[src/rtl/fe_pkg.sv]
// Shared types and width defaults for the instruction-fetch stage.
package fe_pkg;

  localparam int unsigned ADDR_W_DEF      = 8;
  localparam int unsigned INSTR_W_DEF     = 16;
  localparam int unsigned INSTR_BYTES_DEF = 2;
  localparam int unsigned RAS_DEPTH_DEF   = 4;

  typedef enum logic [2:0] {
    JUMP = 3'd0,
    CALL = 3'd1,
    RET  = 3'd2,
    BRZ  = 3'd3,
    BRN  = 3'd4
  } redir_kind_t;

  typedef enum logic [1:0] {
    RUN,
    STALL,
    BUBBLE
  } fe_state_t;

  // Unconditional kinds always redirect; branches only when their flag is set.
  function automatic logic redir_taken(input redir_kind_t kind, input logic flag_z,
                                       input logic flag_n);
    logic taken;
    taken = 1'b0;
    case (kind)
      JUMP, CALL, RET: taken = 1'b1;
      BRZ:             taken = flag_z;
      BRN:             taken = flag_n;
      default:         taken = 1'b0;
    endcase
    return taken;
  endfunction

endpackage

[src/rtl/fe_ras.sv]
// Circular return-address stack. A push when full overwrites the oldest
// entry; count saturates at DEPTH. Callers never push and pop together.
module fe_ras #(
  parameter int unsigned DEPTH = 4,
  parameter int unsigned W     = 8
) (
  input  logic         clk,
  input  logic         reset,
  input  logic         push,
  input  logic         pop,
  input  logic [W-1:0] push_data,
  output logic [W-1:0] top,
  output logic         empty,
  output logic         full
);

  localparam int unsigned PTR_W = $clog2(DEPTH);

  logic [W-1:0]     mem [DEPTH];
  logic [PTR_W-1:0] ptr;
  logic [PTR_W-1:0] top_idx;
  logic [PTR_W:0]   count;

  assign top_idx = ptr - PTR_W'(1);
  assign top     = mem[top_idx];
  assign empty   = (count == '0);
  assign full    = (count == (PTR_W+1)'(DEPTH));

  // Entry storage: write slot at ptr, which is also the oldest slot when full.
  always_ff @(posedge clk) begin
    if (push) begin
      mem[ptr] <= push_data;
    end
  end

  // Pointer and occupancy bookkeeping.
  always_ff @(posedge clk) begin
    if (reset) begin
      ptr   <= '0;
      count <= '0;
    end else if (push) begin
      ptr <= ptr + PTR_W'(1);
      if (!full) begin
        count <= count + (PTR_W+1)'(1);
      end
    end else if (pop && !empty) begin
      ptr   <= ptr - PTR_W'(1);
      count <= count - (PTR_W+1)'(1);
    end
  end

endmodule

[src/rtl/fetch_stage_ras.sv]
// Instruction-fetch stage: PC register, next-PC selection, RUN/STALL/BUBBLE
// control and the FE/DE output register, with a return-address stack.
module fetch_stage_ras
  import fe_pkg::*;
#(
  parameter int unsigned       ADDR_W      = ADDR_W_DEF,
  parameter int unsigned       INSTR_W     = INSTR_W_DEF,
  parameter int unsigned       INSTR_BYTES = INSTR_BYTES_DEF,
  parameter int unsigned       RAS_DEPTH   = RAS_DEPTH_DEF,
  parameter logic [ADDR_W-1:0] RESET_PC    = '0
) (
  input  logic               clk,
  input  logic               reset,
  output logic [ADDR_W-1:0]  imem_addr,
  input  logic [INSTR_W-1:0] imem_rdata,
  input  logic               stall,
  input  logic               redir_valid,
  input  redir_kind_t        redir_kind,
  input  logic [ADDR_W-1:0]  redir_pc,
  input  logic [ADDR_W-1:0]  redir_target,
  input  logic               flag_z,
  input  logic               flag_n,
  output logic               fe_valid,
  output logic [ADDR_W-1:0]  fe_pc,
  output logic [INSTR_W-1:0] fe_instr,
  output logic               ras_overflow,
  output logic               ras_underflow
);

  fe_state_t         state;
  logic [ADDR_W-1:0] pc;
  logic              taken;
  logic              is_call;
  logic              is_ret;
  logic              ras_push;
  logic              ras_pop;
  logic              ras_empty;
  logic              ras_full;
  logic [ADDR_W-1:0] ras_top;
  logic [ADDR_W-1:0] ret_addr;
  logic [ADDR_W-1:0] target;

  assign imem_addr = pc;

  // Redirect decode and target selection (RET on an empty stack falls back to RESET_PC).
  always_comb begin
    taken    = redir_valid && redir_taken(redir_kind, flag_z, flag_n);
    is_call  = (redir_kind == CALL);
    is_ret   = (redir_kind == RET);
    ras_push = taken && is_call;
    ras_pop  = taken && is_ret && !ras_empty;
    ret_addr = redir_pc + ADDR_W'(INSTR_BYTES);
    target   = redir_target;
    if (is_ret) begin
      target = ras_empty ? RESET_PC : ras_top;
    end
  end

  fe_ras #(
    .DEPTH (RAS_DEPTH),
    .W     (ADDR_W)
  ) u_ras (
    .clk       (clk),
    .reset     (reset),
    .push      (ras_push),
    .pop       (ras_pop),
    .push_data (ret_addr),
    .top       (ras_top),
    .empty     (ras_empty),
    .full      (ras_full)
  );

  // PC, FSM and FE register: reset > taken redirect > stall > sequential fetch.
  always_ff @(posedge clk) begin
    if (reset) begin
      pc            <= RESET_PC;
      fe_valid      <= 1'b0;
      fe_pc         <= '0;
      fe_instr      <= '0;
      ras_overflow  <= 1'b0;
      ras_underflow <= 1'b0;
      state         <= RUN;
    end else if (taken) begin
      pc       <= target;
      fe_valid <= 1'b0;
      state    <= BUBBLE;
      if (ras_push && ras_full) begin
        ras_overflow <= 1'b1;
      end
      if (is_ret && ras_empty) begin
        ras_underflow <= 1'b1;
      end
    end else if (stall) begin
      // A stall during a bubble keeps the bubble; fe_valid is already 0.
      state <= (state == BUBBLE) ? BUBBLE : STALL;
    end else begin
      pc       <= pc + ADDR_W'(INSTR_BYTES);
      fe_valid <= 1'b1;
      fe_pc    <= pc;
      fe_instr <= imem_rdata;
      state    <= RUN;
    end
  end

endmodule
[config.mk]
export PLATFORM = ihp-sg13g2
export DESIGN_NAME = fetch_stage_ras
export DESIGN_NICKNAME = d
export VERILOG_FILES = /design/src/rtl/fe_pkg.sv /design/src/rtl/fe_ras.sv /design/src/rtl/fetch_stage_ras.sv
export SDC_FILE = /design/constraint.sdc
export NUM_CORES = 1
export LEC_CHECK = 0
export BUFFER_PORTS_ARGS = -buffer_cell sg13g2_buf_2
export CORE_UTILIZATION = 50
export CTS_BUF_LIST = sg13g2_buf_2
export CTS_CLUSTER_SIZE = 7
export DETAILED_ROUTE_END_ITERATION = 10
export PLACE_DENSITY = 0.74
export SLEW_MARGIN = 20
export SYNTH_ARGS = -nofsm -noshare
export SYNTH_HDL_FRONTEND = slang
export SYNTH_SLANG_ARGS = --single-unit
[constraint.sdc]
create_clock -name clk -period 2.9 [get_ports clk]
set_input_delay 0.29 -clock clk [delete_from_list [all_inputs] [get_ports clk]]
set_output_delay 0.29 -clock clk [all_outputs]
set_load 0.05 [all_outputs]
==> results by group <==
Outcome
  • Outcome: finished, violations left
  • Violated checks: max-fanout violations

Routing
  • Routed WL: 10900 um
  • Routed WL per cell: 21.6 um
  • Number of remaining DRC errors: 0
  • Initial DRC Count: 103
  • Vias per cell: 5.32
  • Routed vias: 2683
  • Detailed Routing Iterations Pass 1: 4
  • Routed Antenna Nets: 0

Cells and area
  • Ant. Diodes: 0
  • Most frequent cells in the layout: buf_2, nand2_1, dfrbpq_1, tiehi, a21oi_1
  • Final Core Density: 0.614
  • # nets final: 539
  • Layout cell share with drive strength beyond 1: 0.200
  • Area Growth Syn to Fin: 19.1%
  • Commonest non-fill, non-tap cell in the layout: buf_2

Clocking
  • Worst-Skew Late Latency: 0.32 ns
  • Clock tree buffer depth: 2
  • Hold Buf Count CTS: 0
  • Reg clk slew, reported paths: 0.06 ns
  • CTS HTree Levels: 4
  • Root Driver: buf_2
  • Postcts setup bufs: 0
  • CTS Buf Count: 17
  • Clk sinks: 72
  • CTS tree: done
  • Resize count post-CTS: 0

Floorplan
  • Core Rows: 29
  • Die area: 21800 um^2
  • N_taps: 0
  • Initial Utilization: 0.515
  • Die W: 148 um
  • Die H: 148 um
  • IO Count: 76
  • Core area: 12300 um^2

Timing
  • Max-fanout violation count: 1
  • RSZ-0062 raised after global routing: no
  • Final min period: 1.56 ns
  • Hold Vio Cnt, Final: 0
  • Relative slew slack: 0.863
  • Layout Skew: 0.00759 ns
  • Setup violators final: 0
  • Setup tns final: 0 ns
  • Max frequency: 0.642 GHz
  • Fin crit share: 0.537
  • Slew Viols, Final: 0
  • Worst slew pin tran: 0.343 ns

Synth
  • Post-synth top area share: 0.556
  • Post-synth top area cell: dfrbpq_1
  • Synth warnings: 1
  • Yosys cell types: 38
  • Most used flip-flop cell after synthesis: dfrbpq_1
  • Sequential fraction of the synthesis area: 0.556
  • Main area contributors after synthesis: dfrbpq_1, nand2_1, a21oi_1
  • Post-synthesis cell area: 6340 um^2
  • Avg Cell Area, Syn: 19.0 um^2
  • Cells after synthesis: 334
  • Seq cells post-synth: 72

Placement
  • Port-buffer cells: 75
  • HPWL after DPL: 8810 um
  • RD Place Congestion: 0.461

Pwr
  • Max VDD drop: 0.00340 V
  • Leak Pwr: 0.327 uW
  • Power Density: 262 nW/um^2

Min path
  • Worst hold path class: in -> reg
  • Hold Startpoint: imem_rdata[1]

GRT
  • GRT overflow: 0
  • Largest net degree at the start of global routing: 17
  • Global-route wire length before repair: 17300 um
  • Vias in the first global route: 2801
  • Initial antenna violation count: 0
  • Gr usage total: 0.0701

Critical path
  • Startpoint types: flop
  • Crit Path Class: reg -> reg
  • Worst setup path startpoint: u_ras.ptr[0]
  • Worst EP arrival: 1.75 ns
  • Critical path endpoint category: flop
  • Worst-path maximum fanout: 8
  • Worst endpoint required time: 3.09 ns
  • Reg2reg start: u_ras.ptr[0]
  • R2R Setup Slk: 1.34 ns

Run
  • Max Cap Viol: 0
## metal layers
metal / wire [um] / vias to the layer above / share of wire / track usage
Metal1: - / 1468 / - / -
Metal2: 5860 / 1182 / 0.54 / 0.178
Metal3: 4790 / 33 / 0.44 / 0.110
Metal4: 215 / 0 / 0.020 / 0
Metal5: 0 / - / 0 / 0
## critical path: stages, from the launching register on
cell      delay [ns]
dfrbpq_1        0.22
buf_1           0.20
buf_1           0.30
nand3_1         0.36
buf_1           0.22
o21ai_1         0.13
## kinds of logic after synthesis
logic type	share of synthesized area
other	0.00114
DFF	0.556
AOI/OAI and AO/OA	0.114
and+or+nand+nor	0.169
xor gates and xnor gates	0.0320
muxes	0.0681
buffers and inverters	0.0598
## cell usage after synthesis, types with 2 or more instances
cell type,number
a21oi_1,39
a221oi_1,9
and2_1,2
buf_1,6
buf_2,4
buf_4,4
buf_8,6
dfrbpq_1,72
inv_1,8
mux2_1,7
mux4_1,8
nand2_1,75
nand2_2,2
nand2b_1,3
nand3_1,3
nand3b_1,3
nor2_1,18
nor2b_1,2
nor3_1,10
o21ai_1,22
or4_1,2
xnor2_1,8
xor2_1,6
## sequential cells by signal, indices dropped and copies added (netlist names)
register and cells:
ras_underflow 1, fe_valid 1, imem_addr 8, u_ras.mem 32
fe_pc 8, u_ras.count 3, fe_instr 16, u_ras.ptr 2
ras_overflow 1
## layout make-up
class | count | area (um^2)
Clock buffer | 17 | 154
Clock inverter | 8 | 43.5
Fill cell | 652 | 4760
Timing Repair Buffer | 95 | 826
Sequential cell | 72 | 3530
Inverter | 9 | 54.4
Multi-Input combinational cell | 231 | 2430
Tie cell | 72 | 523
## where the power goes
group / internal [uW] / total [uW] / switching [uW]
combinational: 71.7 / 198 / 127
clock: 122 / 334 / 211
sequential: 1420 / 1450 / 27.5
## final timing paths
check / end / cells after the start
worst min-delay path: fe_instr[1] / 3
worst max-delay path: u_ras.mem[3][5] / 5
worst min register to register: ras_overflow / 2
worst max register to register: u_ras.mem[3][5] / 5
## metrics by stage
step / total power (uW) / instances / hold slack, ns / worst slack [ns] / instance area (um^2)
2_1_floorplan: 1600 / 405 / 0.262 / 1.73 / 6860
3_3_place_gp: 1660 / 479 / 0.271 / 1.27 / 7360
3_5_place_dp: 1670 / 479 / 0.276 / 1.21 / 7360
4_1_cts: 1990 / 504 / 0.117 / 1.32 / 7560
5_1_grt: 2060 / 504 / 0.0680 / 1.18 / 7560
6_report: 1980 / 504 / 0.136 / 1.34 / 7560
(Power assumes the default switching activity.)
